File: src/rtl/fetch_queue_if.sv
// Fetch-stage signal bundle: instruction memory request/response, decode output and redirect.
// The fetch queue uses the master modport; the memory/decode environment uses slave.
interface fetch_queue_if #(
  parameter int A_WIDTH = 32,
  parameter int D_WIDTH = 32
);
  logic               mem_req_valid;
  logic               mem_req_ready;
  logic [A_WIDTH-1:0] mem_req_addr;
  logic               mem_rsp_valid;
  logic [D_WIDTH-1:0] mem_rsp_data;
  logic               out_valid;
  logic               out_ready;
  logic [D_WIDTH-1:0] out_instr;
  logic [A_WIDTH-1:0] out_pc;
  logic               redirect;
  logic [A_WIDTH-1:0] redirect_pc;

  modport master (
    output mem_req_valid, mem_req_addr, out_valid, out_instr, out_pc,
    input  mem_req_ready, mem_rsp_valid, mem_rsp_data, out_ready, redirect, redirect_pc
  );

  modport slave (
    input  mem_req_valid, mem_req_addr, out_valid, out_instr, out_pc,
    output mem_req_ready, mem_rsp_valid, mem_rsp_data, out_ready, redirect, redirect_pc
  );
endinterface

File: src/rtl/fetch_queue.sv
// Instruction fetch queue: credit-limited sequential fetch, in-order response FIFO, redirect flush.
// Optional macro FETCH_BYPASS_EN forwards a response straight to decode when the FIFO is empty.
module fetch_queue #(
  parameter int                 A_WIDTH  = 32,
  parameter int                 D_WIDTH  = 32,
  parameter int                 DEPTH    = 4,
  parameter logic [A_WIDTH-1:0] RESET_PC = '0
) (
  input logic           clk,
  input logic           rst,
  fetch_queue_if.master bus
);

  localparam int                 PW      = $clog2(DEPTH);
  localparam int                 CW      = PW + 1;
  localparam logic [CW:0]        DEPTH_C = (CW + 1)'(DEPTH);
  localparam logic [A_WIDTH-1:0] STEP    = A_WIDTH'(4);

  logic [A_WIDTH-1:0] fetch_pc_q, fetch_pc_d;
  logic [A_WIDTH-1:0] rsp_pc_q, rsp_pc_d;
  logic [CW-1:0]      count_q, count_d;
  logic [CW-1:0]      outstanding_q, outstanding_d;
  logic [CW-1:0]      discard_q, discard_d;
  logic [PW-1:0]      wr_ptr_q, wr_ptr_d;
  logic [PW-1:0]      rd_ptr_q, rd_ptr_d;
  logic               started_q;

  logic [D_WIDTH-1:0] instr_mem [DEPTH];
  logic [A_WIDTH-1:0] pc_mem    [DEPTH];

  logic [A_WIDTH-1:0] redirect_target;
  logic [CW:0]        credits_used;
  logic               req_fire;
  logic               fifo_nonempty;
  logic               rsp_live;
  logic               bypass_hit;
  logic               bypass_take;
  logic               push;
  logic               pop;

  assign redirect_target = bus.redirect_pc & ~A_WIDTH'(3);

  // Every buffered entry and every in-flight request (stale or not) holds a credit.
  assign credits_used      = {1'b0, count_q} + {1'b0, outstanding_q};
  assign bus.mem_req_valid = started_q && (credits_used < DEPTH_C) && !bus.redirect;
  assign bus.mem_req_addr  = fetch_pc_q;
  assign req_fire          = bus.mem_req_valid && bus.mem_req_ready;

  assign fifo_nonempty = (count_q != '0);
  assign rsp_live      = bus.mem_rsp_valid && !bus.redirect && (discard_q == '0);

`ifdef FETCH_BYPASS_EN
  assign bypass_hit = rsp_live && !fifo_nonempty;
`else
  assign bypass_hit = 1'b0;
`endif

  assign bypass_take   = bypass_hit && bus.out_ready;
  assign push          = rsp_live && !bypass_take;
  assign pop           = fifo_nonempty && bus.out_ready && !bus.redirect;
  assign bus.out_valid = fifo_nonempty || bypass_hit;

  always_comb begin
    bus.out_instr = '0;
    bus.out_pc    = '0;
    if (fifo_nonempty) begin
      bus.out_instr = instr_mem[rd_ptr_q];
      bus.out_pc    = pc_mem[rd_ptr_q];
    end else if (bypass_hit) begin
      bus.out_instr = bus.mem_rsp_data;
      bus.out_pc    = rsp_pc_q;
    end
  end

  always_comb begin
    fetch_pc_d    = fetch_pc_q;
    rsp_pc_d      = rsp_pc_q;
    count_d       = count_q;
    outstanding_d = outstanding_q;
    discard_d     = discard_q;
    wr_ptr_d      = wr_ptr_q;
    rd_ptr_d      = rd_ptr_q;
    if (bus.redirect) begin
      // Requests already marked for discard are still inside outstanding, so
      // everything left in flight after this cycle's response becomes stale.
      fetch_pc_d    = redirect_target;
      rsp_pc_d      = redirect_target;
      count_d       = '0;
      wr_ptr_d      = '0;
      rd_ptr_d      = '0;
      outstanding_d = outstanding_q - CW'(bus.mem_rsp_valid);
      discard_d     = outstanding_q - CW'(bus.mem_rsp_valid);
    end else begin
      if (req_fire) begin
        fetch_pc_d = fetch_pc_q + STEP;
      end
      outstanding_d = outstanding_q + CW'(req_fire) - CW'(bus.mem_rsp_valid);
      if (bus.mem_rsp_valid) begin
        if (discard_q != '0) begin
          discard_d = discard_q - CW'(1);
        end else begin
          rsp_pc_d = rsp_pc_q + STEP;
        end
      end
      if (push) begin
        wr_ptr_d = wr_ptr_q + PW'(1);
      end
      if (pop) begin
        rd_ptr_d = rd_ptr_q + PW'(1);
      end
      count_d = count_q + CW'(push) - CW'(pop);
    end
  end

  always_ff @(posedge clk or negedge rst) begin
    if (!rst) begin
      fetch_pc_q    <= RESET_PC;
      rsp_pc_q      <= RESET_PC;
      count_q       <= '0;
      outstanding_q <= '0;
      discard_q     <= '0;
      wr_ptr_q      <= '0;
      rd_ptr_q      <= '0;
      started_q     <= 1'b0;
    end else begin
      fetch_pc_q    <= fetch_pc_d;
      rsp_pc_q      <= rsp_pc_d;
      count_q       <= count_d;
      outstanding_q <= outstanding_d;
      discard_q     <= discard_d;
      wr_ptr_q      <= wr_ptr_d;
      rd_ptr_q      <= rd_ptr_d;
      started_q     <= 1'b1;
    end
  end

  // Storage needs no reset: outputs are masked by count while the FIFO is empty.
  always_ff @(posedge clk) begin
    if (push) begin
      instr_mem[wr_ptr_q] <= bus.mem_rsp_data;
      pc_mem[wr_ptr_q]    <= rsp_pc_q;
    end
  end

endmodule

File: src/flat_wrapper.sv
// flat-port wrapper written by rule: the top's interface ports become plain ports
module fetch_queue_flat 
#(
  parameter int                 A_WIDTH  = 32,
  parameter int                 D_WIDTH  = 32,
  parameter int                 DEPTH    = 4,
  parameter logic [A_WIDTH-1:0] RESET_PC = '0
)
  (clk, rst, bus_mem_req_valid, bus_mem_req_addr, bus_out_valid, bus_out_instr, bus_out_pc, bus_mem_req_ready, bus_mem_rsp_valid, bus_mem_rsp_data, bus_out_ready, bus_redirect, bus_redirect_pc);
  fetch_queue_if #(.A_WIDTH(A_WIDTH), .D_WIDTH(D_WIDTH)) bus_i ();
  input logic clk;
  input logic rst;
  output wire logic [$bits(bus_i.mem_req_valid)-1:0] bus_mem_req_valid;
  output wire logic [$bits(bus_i.mem_req_addr)-1:0] bus_mem_req_addr;
  output wire logic [$bits(bus_i.out_valid)-1:0] bus_out_valid;
  output wire logic [$bits(bus_i.out_instr)-1:0] bus_out_instr;
  output wire logic [$bits(bus_i.out_pc)-1:0] bus_out_pc;
  input wire logic [$bits(bus_i.mem_req_ready)-1:0] bus_mem_req_ready;
  input wire logic [$bits(bus_i.mem_rsp_valid)-1:0] bus_mem_rsp_valid;
  input wire logic [$bits(bus_i.mem_rsp_data)-1:0] bus_mem_rsp_data;
  input wire logic [$bits(bus_i.out_ready)-1:0] bus_out_ready;
  input wire logic [$bits(bus_i.redirect)-1:0] bus_redirect;
  input wire logic [$bits(bus_i.redirect_pc)-1:0] bus_redirect_pc;
  assign bus_mem_req_valid = bus_i.mem_req_valid;
  assign bus_mem_req_addr = bus_i.mem_req_addr;
  assign bus_out_valid = bus_i.out_valid;
  assign bus_out_instr = bus_i.out_instr;
  assign bus_out_pc = bus_i.out_pc;
  assign bus_i.mem_req_ready = bus_mem_req_ready;
  assign bus_i.mem_rsp_valid = bus_mem_rsp_valid;
  assign bus_i.mem_rsp_data = bus_mem_rsp_data;
  assign bus_i.out_ready = bus_out_ready;
  assign bus_i.redirect = bus_redirect;
  assign bus_i.redirect_pc = bus_redirect_pc;
  fetch_queue #(.A_WIDTH(A_WIDTH), .D_WIDTH(D_WIDTH), .DEPTH(DEPTH), .RESET_PC(RESET_PC)) u_core (.clk(clk), .rst(rst), .bus(bus_i));
endmodule
File: config.mk
export PLATFORM = ihp-sg13g2
export DESIGN_NAME = fetch_queue_flat
export DESIGN_NICKNAME = d
export VERILOG_FILES = /design/src/rtl/fetch_queue_if.sv /design/src/rtl/fetch_queue.sv /design/src/flat_wrapper.sv
export SDC_FILE = /design/constraint.sdc
export NUM_CORES = 1
export LEC_CHECK = 0
export BUFFER_PORTS_ARGS = -buffer_cell sg13g2_buf_4
export CAP_MARGIN = 15
export CORE_MARGIN = 22
export CORE_UTILIZATION = 53
export DETAILED_ROUTE_END_ITERATION = 16
export GPL_TIMING_DRIVEN = 0
export PLACE_DENSITY = 0.78
export SLEW_MARGIN = 20
export SYNTH_ARGS = -nofsm -noshare
export SYNTH_HDL_FRONTEND = slang
export SYNTH_SLANG_ARGS = --single-unit
File: constraint.sdc
create_clock -name clk -period 1.3 [get_ports clk]
set_clock_uncertainty 0.15 [all_clocks]
set_input_delay 0.13 -clock clk [delete_from_list [all_inputs] [get_ports clk]]
set_output_delay 0.13 -clock clk [all_outputs]
set_load 0.05 [all_outputs]
==> impl_metrics.tcl, run 1 <==
set metrics [dict create \
    status "complete, but fails checks" \
    violations "setup timing" \
    grt_pass1_wl_um 103000 \
    place_ws_ns -0.818 \
    cp_data_arrival_time_ns 1.71 \
    ant_nets 0 \
    syn_area_per_cell_um2 23.5 \
    hold_path_class "input port to async pin" \
    fmax_mhz 593 \
    first_iter_violations 1083 \
    slew_headroom_pct 88.1 \
    rsz0062_at_grt "true" \
    dr_wl_metal3_um 29800 \
    cts_buffers 50 \
    stdcell_area_mm2 0.0440 \
    yosysUniqueCellTypes 36 \
    port_buffers 159 \
    die_y_um 276 \
    r2r_slack_ns -0.39 \
    setup_viol 369 \
    yosys_warnings 1 \
    die_w_um 276 \
    synthesis.area_mm2 0.0284 \
    wl_metal4_um 5960 \
    nWellTaps 0 \
    fanout_violations 0 \
    cp_cell_sequence "nor2b_2 -> and2_2 -> buf_1 -> nand4_1 -> buf_4 -> buf_16 -> buf_16 -> buf_16 -> buf_16 -> buf_16 -> buf_16 -> o21ai_1" \
    ir_drop_v 0.0293 \
    htree_levels 3 \
    post_route_cells_drive_above_1_share_pct 29.2 \
    cts_tree "done" \
    fin_crit_ns 1.69 \
    cp_num_buf_inv 8 \
    fin_setup_tns_ns -74.93 \
    path_max_fanout 5 \
    clock-sinks 322 \
    synth-seq-cells 322 \
    ys.flop_type "dfrbpq_1" \
    drtPass1Iterations 5 \
    cp-start-kind "flip-flop" \
    placed_area_mm2 0.0335 \
    nNetsFinal 2048 \
    cts.clk_slew.worst_paths_ns 0.03 \
    grt_overflow 0 \
    cp_top_family "buffers and inverters" \
    num_io_pins 168 \
    report.final.slew_viol_count 0 \
    area_growth_pct 54.6 \
    antenna_found_initial 0 \
    dieArea_mm2 0.0760 \
    critical_path_class "flip-flop to flip-flop" \
    p_per_area_mw_per_mm2 784 \
    viasPerCell 6.62 \
    worst_pin_slew_ns 0.300 \
    fill_cells 1453 \
    hold_viol 0 \
    via_count 13132 \
    syn_inst 1208 \
    initial_core_util_pct 53.3 \
    totalWireLength_um 79800 \
    grt_usage_pct 11.9 \
    first_global_vias 12627 \
    drc 0 \
    worstSetupEndpointType "flip-flop" \
    synth_top_area_share_pct 55.5 \
    metal2_length_um 44000 \
    cpMostUsedCell "buf_16" \
    p_leak_nw 1160 \
    dpl.hpwl_um 44600 \
    wl_per_cell_um 40.2 \
    clock_path_buffers 3 \
    synth_area_leaders "dfrbpq_1, mux2_1, mux4_1" \
    row_count 61 \
    cap_violations 0 \
    place.gp.congestion 0.549 \
    cp.required_ns 1.33 \
    setup_ws_ns -0.386 \
    clock_latency_ns 0.33 \
    cts-root-buf "buf_8" \
    yosysTopAreaCell "dfrbpq_1" \
    grt_max_degree 9 \
    ys_seq_area_share_pct 55.5 \
    crit_slowest_cell "dfrbpq_2" \
    num_antenna_cells 0 \
    post-route-period-util_pct 130 \
    slowest_delay_ns 0.20 \
    core_mm2 0.0533 \
]
## synth_stat cells, types with 3 or more instances
library cell / instances
nor2b_1: 9
or4_1: 4
buf_4: 14
and2_1: 63
or2_1: 6
buf_2: 30
nand3b_1: 4
and4_1: 5
mux2_1: 259
xnor2_1: 31
xor2_1: 20
nor3_1: 15
nor2_1: 16
or3_1: 4
buf_8: 15
mux4_1: 62
a21oi_1: 7
nand2_1: 66
nand4_1: 23
nand2b_1: 7
o21ai_1: 53
nor4_1: 31
nand3_1: 30
and3_1: 3
buf_1: 63
inv_1: 24
a22oi_1: 8
dfrbpq_1: 322
a21o_1: 5
## worst paths after layout
path / depth (start not counted) / startpoint / to
max in group asynchronous: 4 / rst / u_core.bus.mem_req_addr[9]
worst min-delay path: 2 / rst / u_core.bus.mem_req_addr[7]
worst min register to register: 2 / u_core.pc_mem[1][10] / u_core.pc_mem[1][10]
worst max register to register: 12 / u_core.discard_q[2] / u_core.pc_mem[3][24]
worst max-delay path: 12 / u_core.discard_q[2] / u_core.pc_mem[3][24]
min in group clk: 4 / bus_mem_rsp_valid / u_core.outstanding_q[1]
## kinds of logic (layout without fill, tap and decap cells)
| kind of cell | count (synthesis) | after routing | share of synthesized area [%] |
|---|---|---|---|
| xor gates and xnor gates | 51 | 51 | 2.60 |
| buffers and inverters | 146 | 671 | 4.98 |
| AOI/OAI and AO/OA | 73 | 73 | 2.44 |
| other | 2 | 253 | 0.0510 |
| DFF | 322 | 322 | 55.5 |
| and+or+nand+nor | 293 | 293 | 9.63 |
| muxes | 321 | 321 | 24.8 |
## flip-flops by register name (all words and copies together), names as in the netlist
register / cells
u_core.rd_ptr_q: 2
u_core.count_q: 3
u_core.rsp_pc_q: 30
u_core.discard_q: 3
u_core.outstanding_q: 3
u_core.bus.mem_req_addr: 30
u_core.pc_mem: 120
u_core.started_q: 1
u_core.wr_ptr_q: 2
u_core.instr_mem: 128
## layout by cell type, fill, tap and decap left out, types with 31 or more instances in the layout
master,instances
mux2_1,258
nor4_2,32
buf_16,154
o21ai_1,53
dfrbpq_2,39
buf_4,124
dfrbpq_1,283
tiehi,249
xnor2_1,31
and2_1,46
dlygate4sd3_1,64
buf_8,142
buf_1,135
mux4_1,62
nand2_1,52
## metrics by stage
stage | total power, W | utilization [%] | std cells | hold WS, ns
3_5_place_dp | 0.0227 | 62.8 | 1698 | 0.132
6_report | 0.0345 | 82.4 | 1984 | 0.0286
2_1_floorplan | 0.0208 | - | 1459 | 0.0770
5_1_grt | 0.0352 | 82.4 | 1984 | 0.0197
3_3_place_gp | 0.0224 | 61.8 | 1618 | 0.122
4_1_cts | 0.0330 | 78.3 | 1934 | 0.00865
## repair_timing
action,CTS,global route
resized for setup,445,206
endpoints found under the hold margin,198,0
setup endpoints to repair,383,381
pin swaps,78,80
setup buffers,140,80
hold buffers,64,0
## cell type report
class,instances,area [um^2],share of cell area [%]
clock buffer,58,2430,5.54
buffer,89,1910,4.35
sequential,322,15800,36.0
tie,253,1840,4.18
timing repair buffer,500,10100,22.9
multi-input combinational,738,11800,26.7
inverter,24,131,0.297
## per-layer routing
metal	part of all wire (%)	up-vias	global-route usage, %
Metal1	-	5945	-
Metal2	55	6509	31.8
Metal3	37	670	16.5
Metal4	7.5	8	1.13
Metal5	0.011	-	0
## power breakdown
| group | switching, W | internal, W | total (W) |
|---|---|---|---|
| combinational | 0.00358 | 0.00490 | 0.00849 |
| clock | 0.00322 | 0.00595 | 0.00917 |
| sequential | 0.000889 | 0.0159 | 0.0168 |
Note: power is estimated with default switching activity, not from simulation.
==> run 2: changes to the inputs <==
--- a/config.mk
+++ b/config.mk
@@ -5,6 +5,7 @@
 export SDC_FILE = /design/constraint.sdc
 export NUM_CORES = 1
 export LEC_CHECK = 0
+export ABC_AREA = 1
 export BUFFER_PORTS_ARGS = -buffer_cell sg13g2_buf_4
 export CAP_MARGIN = 15
 export CORE_MARGIN = 22
==> run 2 against run 1 <==
  * The run still ends with setup timing unresolved
  * Wire length rose by 28%
  * Worst hold slack improved by 0.027 ns
  * Clock-buffer cell count did not move
  * Clock power rose by 1%
  * Utilization rose by 4.4 points
  * Highest routed layer unchanged
==> impl_metrics.tcl, run 2 <==
set metrics [dict create \
    status "complete, but fails checks" \
    violations "setup timing" \
    slew_headroom_pct 89.2 \
    synth-seq-cells 322 \
    layout_common_cells "o21ai_1, dfrbpq_1, nand2_1" \
    fill_cells 1408 \
    slowest_delay_ns 0.22 \
    cp-start-kind "flip-flop" \
    syn_area_per_cell_um2 15.4 \
    fmax_mhz 357 \
    rr_startpoint "u_core.bus.mem_req_addr[3]" \
    largest_reg_flops 128 \
    cp_data_arrival_time_ns 2.86 \
    clock-sinks 322 \
    die_y_um 276 \
    antenna_found_initial 0 \
    setup_ws_ns -1.50 \
    grt_overflow 0 \
    hold_viol 0 \
    num_antenna_cells 0 \
    hold_path_class "input port to flip-flop" \
    port_buffers 160 \
    layout_commonest_cell "o21ai_1" \
    max_flop_register "u_core.instr_mem" \
    die_w_um 276 \
    nWellTaps 0 \
    cp_cell_sequence "nand2_2 -> nor2_2 -> nand2_2 -> nor2_2 -> buf_2 -> nand2_2 -> nor2_2 -> nand2_2 -> nor2_2 -> nand2_2 -> nor2_2 -> nand3_1 -> nor2_2 -> nand4_1 -> nor3_2 -> nand3_1 -> nor3_2 -> nand3_1 -> buf_4 -> nor3_2 -> nand2_2 -> nand2b_2 -> nand3_1 -> nand2_1" \
    grt_usage_pct 14.3 \
    wl_per_cell_um 37.2 \
    cp.required_ns 1.36 \
    dieArea_mm2 0.0761 \
    viasPerCell 6.74 \
    totalWireLength_um 102000 \
    ant_nets 0 \
    post-route-period-util_pct 215 \
    path_max_fanout 3 \
    cts.clk_slew.worst_paths_ns 0.03 \
    yosysTopAreaCell "dfrbpq_1" \
    synthesis.area_mm2 0.0285 \
    cts_buffers 50 \
    stdcell_area_mm2 0.0463 \
    synth_top_area_share_pct 55.3 \
    setup_viol 377 \
    drtPass1Iterations 5 \
    rsz0062_at_grt "true" \
    min_from "bus_mem_rsp_valid" \
    clock_path_buffers 3 \
    clock_latency_ns 0.33 \
    place.gp.congestion 0.548 \
    stdcell_count 2739 \
    initial_core_util_pct 53.4 \
    first_iter_violations 1930 \
    reg_top3 "u_core.instr_mem x128, u_core.pc_mem x120" \
    area_growth_pct 62.5 \
    cap_violations 0 \
    cts-root-buf "buf_8" \
    drc 0 \
    fin_crit_ns 2.80 \
    post_route_cells_drive_above_1_share_pct 25.5 \
    final_core_util_pct 86.8 \
    first_global_vias 16506 \
    critical_path_class "flip-flop to flip-flop" \
    yosysUniqueCellTypes 26 \
    cts_tree "done" \
    syn_inst 1853 \
    dpl.hpwl_um 52600 \
    row_count 61 \
    core_mm2 0.0533 \
    crit_slowest_cell "nand4_1" \
    fanout_violations 0 \
    p_leak_nw 1020 \
    ir_drop_v 0.0556 \
    num_io_pins 168 \
    placed_area_mm2 0.0342 \
    via_count 18454 \
    nNetsFinal 2803 \
    ys.flop_type "dfrbpq_1" \
    htree_levels 3 \
    yosys_warnings 1 \
    synth_most_common_cell "o21ai_1" \
    synth_common_cells "o21ai_1, dfrbpq_1, nand2_1" \
    crit_start "u_core.bus.mem_req_addr[3]" \
    grt_max_degree 9 \
    power_w 0.0436 \
    whs_ns 0.0559 \
    report.final.slew_viol_count 0 \
    ys_seq_area_share_pct 55.3 \
    p_per_area_mw_per_mm2 942 \
    worstSetupEndpointType "flip-flop" \
    grt_pass1_wl_um 126000 \
    synth_area_leaders "dfrbpq_1, o21ai_1, nand2_1" \
    placed_cells 2399 \
    worst_pin_slew_ns 0.271 \
]
## run 2: cell types whose count changed after synthesis, sizes merged, moves of 20 or more
| cell | delta |
|---|---|
| nor4 | -33 |
| a22oi | +44 |
| nand2 | +261 |
| and2 | -60 |
| mux4 | -62 |
| mux2 | -259 |
| a21oi | +153 |
| nand3 | +69 |
| nor2 | +20 |
| o21ai | +303 |
| inv | +153 |
| nand2b | +128 |
## run 2: cell type report
type | instances | area (um^2) | area share, %
Clock buffer | 58 | 2430 | 5.26
Buffer | 125 | 3090 | 6.67
Sequential cell | 322 | 15800 | 34.1
Multi-Input combinational cell | 1221 | 11400 | 24.7
Inverter | 177 | 1060 | 2.28
Timing Repair Buffer | 583 | 10700 | 23.1
Tie cell | 253 | 1840 | 3.96
## run 2: per-stage QoR
step	TNS, ns	setup slack, ns
global placement	-170.73	-1.54
floorplan	-34.57	-1.38
detailed placement	-272.66	-1.68
CTS	-131.71	-1.21
global route	-169.52	-1.63
finish	-140.21	-1.50
## run 2: cells by family (layout without fill, tap and decap cells)
kind of cell	Yosys count	after routing	share of synthesized area (%)
AOI/OAI and AO/OA	569	569	18.5
other	2	253	0.0509
and+or+nand+nor	626	626	18.1
buffers and inverters	308	943	6.75
DFF	322	322	55.3
xor gates and xnor gates	26	26	1.32
## run 2: power by group
group / internal (W) / switching [W]
clock: 0.00595 / 0.00331
combinational: 0.00740 / 0.00840
sequential: 0.0173 / 0.00124
## run 2: path summary, 6_finish.rpt
kind | end | slack, ns | cells past startpoint
worst max-delay path | u_core.bus.mem_req_addr[31] | -1.50 | 24
worst min-delay path | u_core.rsp_pc_q[8] | 0.06 | 5
worst max register to register | u_core.bus.mem_req_addr[31] | -1.50 | 24
worst min register to register | u_core.pc_mem[0][7] | 0.14 | 2
max in group asynchronous | u_core.bus.mem_req_addr[22] | 0.03 | 5
min in group asynchronous | u_core.rsp_pc_q[21] | 0.38 | 3
## run 2: critical path: cells and delay by family (launching register included)
family	cells	cell delay, ns
buffers and inverters	2	0.20
and+or+nand+nor	22	2.13
DFF	1	0.20
## run 2: timing repair
item,in CTS,in global routing
cloned,0,0
hold endpoints to repair,196,0
gates resized for setup,548,358
setup buffers,189,122
setup endpoints to repair,378,378
hold buffers,67,0
pin swaps,126,97
## run 2: layer usage
metal   wire length [um]  share of wire (%)  global-route usage [%]
Metal2             48100                 47                    36.3
Metal3             37900                 37                    20.4
Metal4             15700                 15                    2.40
Metal5               236               0.23                       0
==> run 3: changes to the inputs <==
--- a/config.mk
+++ b/config.mk
@@ -13,6 +13,7 @@
 export DETAILED_ROUTE_END_ITERATION = 16
 export GPL_TIMING_DRIVEN = 0
 export PLACE_DENSITY = 0.78
+export SKIP_LAST_GASP = 1
 export SLEW_MARGIN = 20
 export SYNTH_ARGS = -nofsm -noshare
 export SYNTH_HDL_FRONTEND = slang
==> run 3 against run 2 <==
  * The flow finishes with violations (hold timing, setup timing)
  * Wire length increased by 0.42%
  * Worst setup slack improved by 0.12 ns
  * Non-clock buffer count decreased by 12
  * Utilization increased by 0.67 points
  * Sequential share of layout area decreased by 0.26 points
  * Power increased by 0.38%
  * Largest cell class unchanged
==> impl_metrics.tcl, run 3 (synthesis results as in run 2) <==
set metrics [dict create \
    r2r_slack_ns -1.38 \
    clock_latency_ns 0.33 \
    die_y_um 276 \
    fin_crit_ns 2.68 \
    stdcell_count 2727 \
    area_growth_pct 63.8 \
    antenna_found_initial 1 \
    clock_path_buffers 3 \
    placed_cells 2399 \
    nWellTaps 0 \
    whs_ns -0.0393 \
    place_ws_ns -1.68 \
    worst_pin_slew_ns 0.281 \
    post_route_cells_drive_above_1_share_pct 25.6 \
    setup_viol 373 \
    dpl.hpwl_um 52600 \
    row_count 61 \
    grt_pass1_wl_um 123000 \
    setup_ws_ns -1.38 \
    cp_data_arrival_time_ns 2.74 \
    hold_depth 4 \
    path_max_fanout 3 \
    worstSetupEndpointType "flip-flop" \
    reg_top3 "u_core.instr_mem x128, u_core.pc_mem x120" \
    cts_hold_buf 65 \
    cap_violations 0 \
    cts.clk_slew.worst_paths_ns 0.03 \
    min_to "u_core.bus.mem_req_addr[4]" \
    cp-start-kind "flip-flop" \
    layout_common_cells "o21ai_1, dfrbpq_1, nand2_1" \
    fill_cells 1313 \
    htree_levels 3 \
    power_w 0.0438 \
    critical_path_class "flip-flop to flip-flop" \
    report.final.slew_viol_count 0 \
    rr_startpoint "u_core.bus.mem_req_addr[3]" \
    clock-sinks 322 \
    layout_commonest_cell "o21ai_1" \
    hold_viol 2 \
    violations "hold timing, setup timing" \
    initial_core_util_pct 53.4 \
    totalWireLength_um 102000 \
    fanout_violations 0 \
    cts_buffers 50 \
    r2r_end "u_core.bus.mem_req_addr[31]" \
    ir_drop_v 0.0242 \
    rr_worst_depth 25 \
    wl_metal4_um 15300 \
    first_iter_violations 1786 \
    viasPerCell 6.82 \
    dieArea_mm2 0.0761 \
    cts_tree "done" \
    largest_reg_flops 128 \
    rsz0062_at_grt "true" \
    dr_wl_metal3_um 37900 \
    p_leak_nw 1030 \
    slew_headroom_pct 88.8 \
    die_w_um 276 \
    num_io_pins 168 \
    status "complete, but fails checks" \
    core_mm2 0.0533 \
    grt_max_degree 9 \
    p_per_area_mw_per_mm2 938 \
    cp.required_ns 1.36 \
    grt_overflow 0 \
    num_antenna_cells 0 \
    drtPass1Iterations 5 \
    place.gp.congestion 0.548 \
    cts-root-buf "buf_8" \
    min_from "bus_mem_req_ready" \
    post-route-period-util_pct 206 \
    ant_nets 0 \
    nNetsFinal 2791 \
    first_global_vias 16408 \
    fmax_mhz 373 \
    metal2_length_um 48800 \
    port_buffers 160 \
    drc 0 \
    grt_usage_pct 13.9 \
    max_flop_register "u_core.instr_mem" \
    hold_path_class "input port to flip-flop" \
    wl_per_cell_um 37.5 \
    via_count 18589 \
]
## run 3: what timing repair did
| action | in CTS | in global routing |
|---|---|---|
| resized for setup | 453 | 467 |
| setup endpoints to repair | 378 | 379 |
| pin swaps | 124 | 99 |
| endpoints found under the hold margin | 196 | 2 |
| setup buffers | 189 | 154 |
## run 3: power breakdown
| group | switching, W | total [W] | internal, W |
|---|---|---|---|
| Sequential | 0.00127 | 0.0186 | 0.0173 |
| Clock | 0.00333 | 0.00929 | 0.00595 |
| Combinational | 0.00846 | 0.0159 | 0.00746 |
| Total | 0.0131 | 0.0438 | 0.0307 |
## run 3: worst max-delay path by stage
stage	from	to
finish	u_core.bus.mem_req_addr[3]	u_core.bus.mem_req_addr[31]
global route	u_core.bus.mem_req_addr[3]	u_core.bus.mem_req_addr[31]
CTS	u_core.bus.mem_req_addr[2]	u_core.bus.mem_req_addr[31]
detailed placement	u_core.bus.mem_req_addr[2]	u_core.bus.mem_req_addr[31]
global placement	u_core.bus.mem_req_addr[2]	u_core.bus.mem_req_addr[31]
floorplan	u_core.bus.mem_req_addr[3]	u_core.bus.mem_req_addr[31]
## run 3: stage by stage
stage	setup TNS, ns	util [%]	cell area [um^2]	hold slack [ns]
2_1_floorplan	-34.57	-	30900	0.0770
3_3_place_gp	-170.73	62.2	33200	0.124
3_5_place_dp	-272.66	64.0	34200	0.129
4_1_cts	-147.39	79.2	42300	-0.0647
5_1_grt	-177.09	87.5	46700	-0.0599
6_report	-148.68	87.5	46700	-0.0393
## run 3: layer usage
metal / vias to the layer above / share of wire [%] / track usage [%]
Metal2: 8967 / 48 / 35.6
Metal1: 7899 / - / -
Metal3: 1673 / 37 / 20.0
Metal4: 50 / 15 / 1.96
Metal5: - / 0.28 / 0
## run 3: critical path, stage by stage (launching register included)
cell and delay, ns:
dfrbpq_2 0.20, nand2_2 0.07, nor2_2 0.07, nand2_2 0.07
nor2_2 0.08, buf_2 0.10, nand2_2 0.06, nor2_2 0.08
nand2_2 0.08, nor2_2 0.08, nand2_2 0.07, nor2_2 0.06
nand3_1 0.11, nor2_2 0.11, nand4_1 0.10, buf_2 0.12
nor3_2 0.09, nand3_1 0.17, nor3_2 0.13, nand3_1 0.10
buf_4 0.10, nor3_2 0.13, nand2_2 0.09, nand2b_2 0.04
nand3_1 0.07, nand2_1 0.05
## run 3: final cells by class
class | count | area [um^2] | share of cell area (%)
buffer | 127 | 3410 | 7.30
sequential | 322 | 15800 | 33.8
clock buffer | 58 | 2430 | 5.22
tie | 253 | 1840 | 3.93
multi-input combinational | 1221 | 11400 | 24.5
timing repair buffer | 569 | 10700 | 23.0
inverter | 177 | 1040 | 2.23
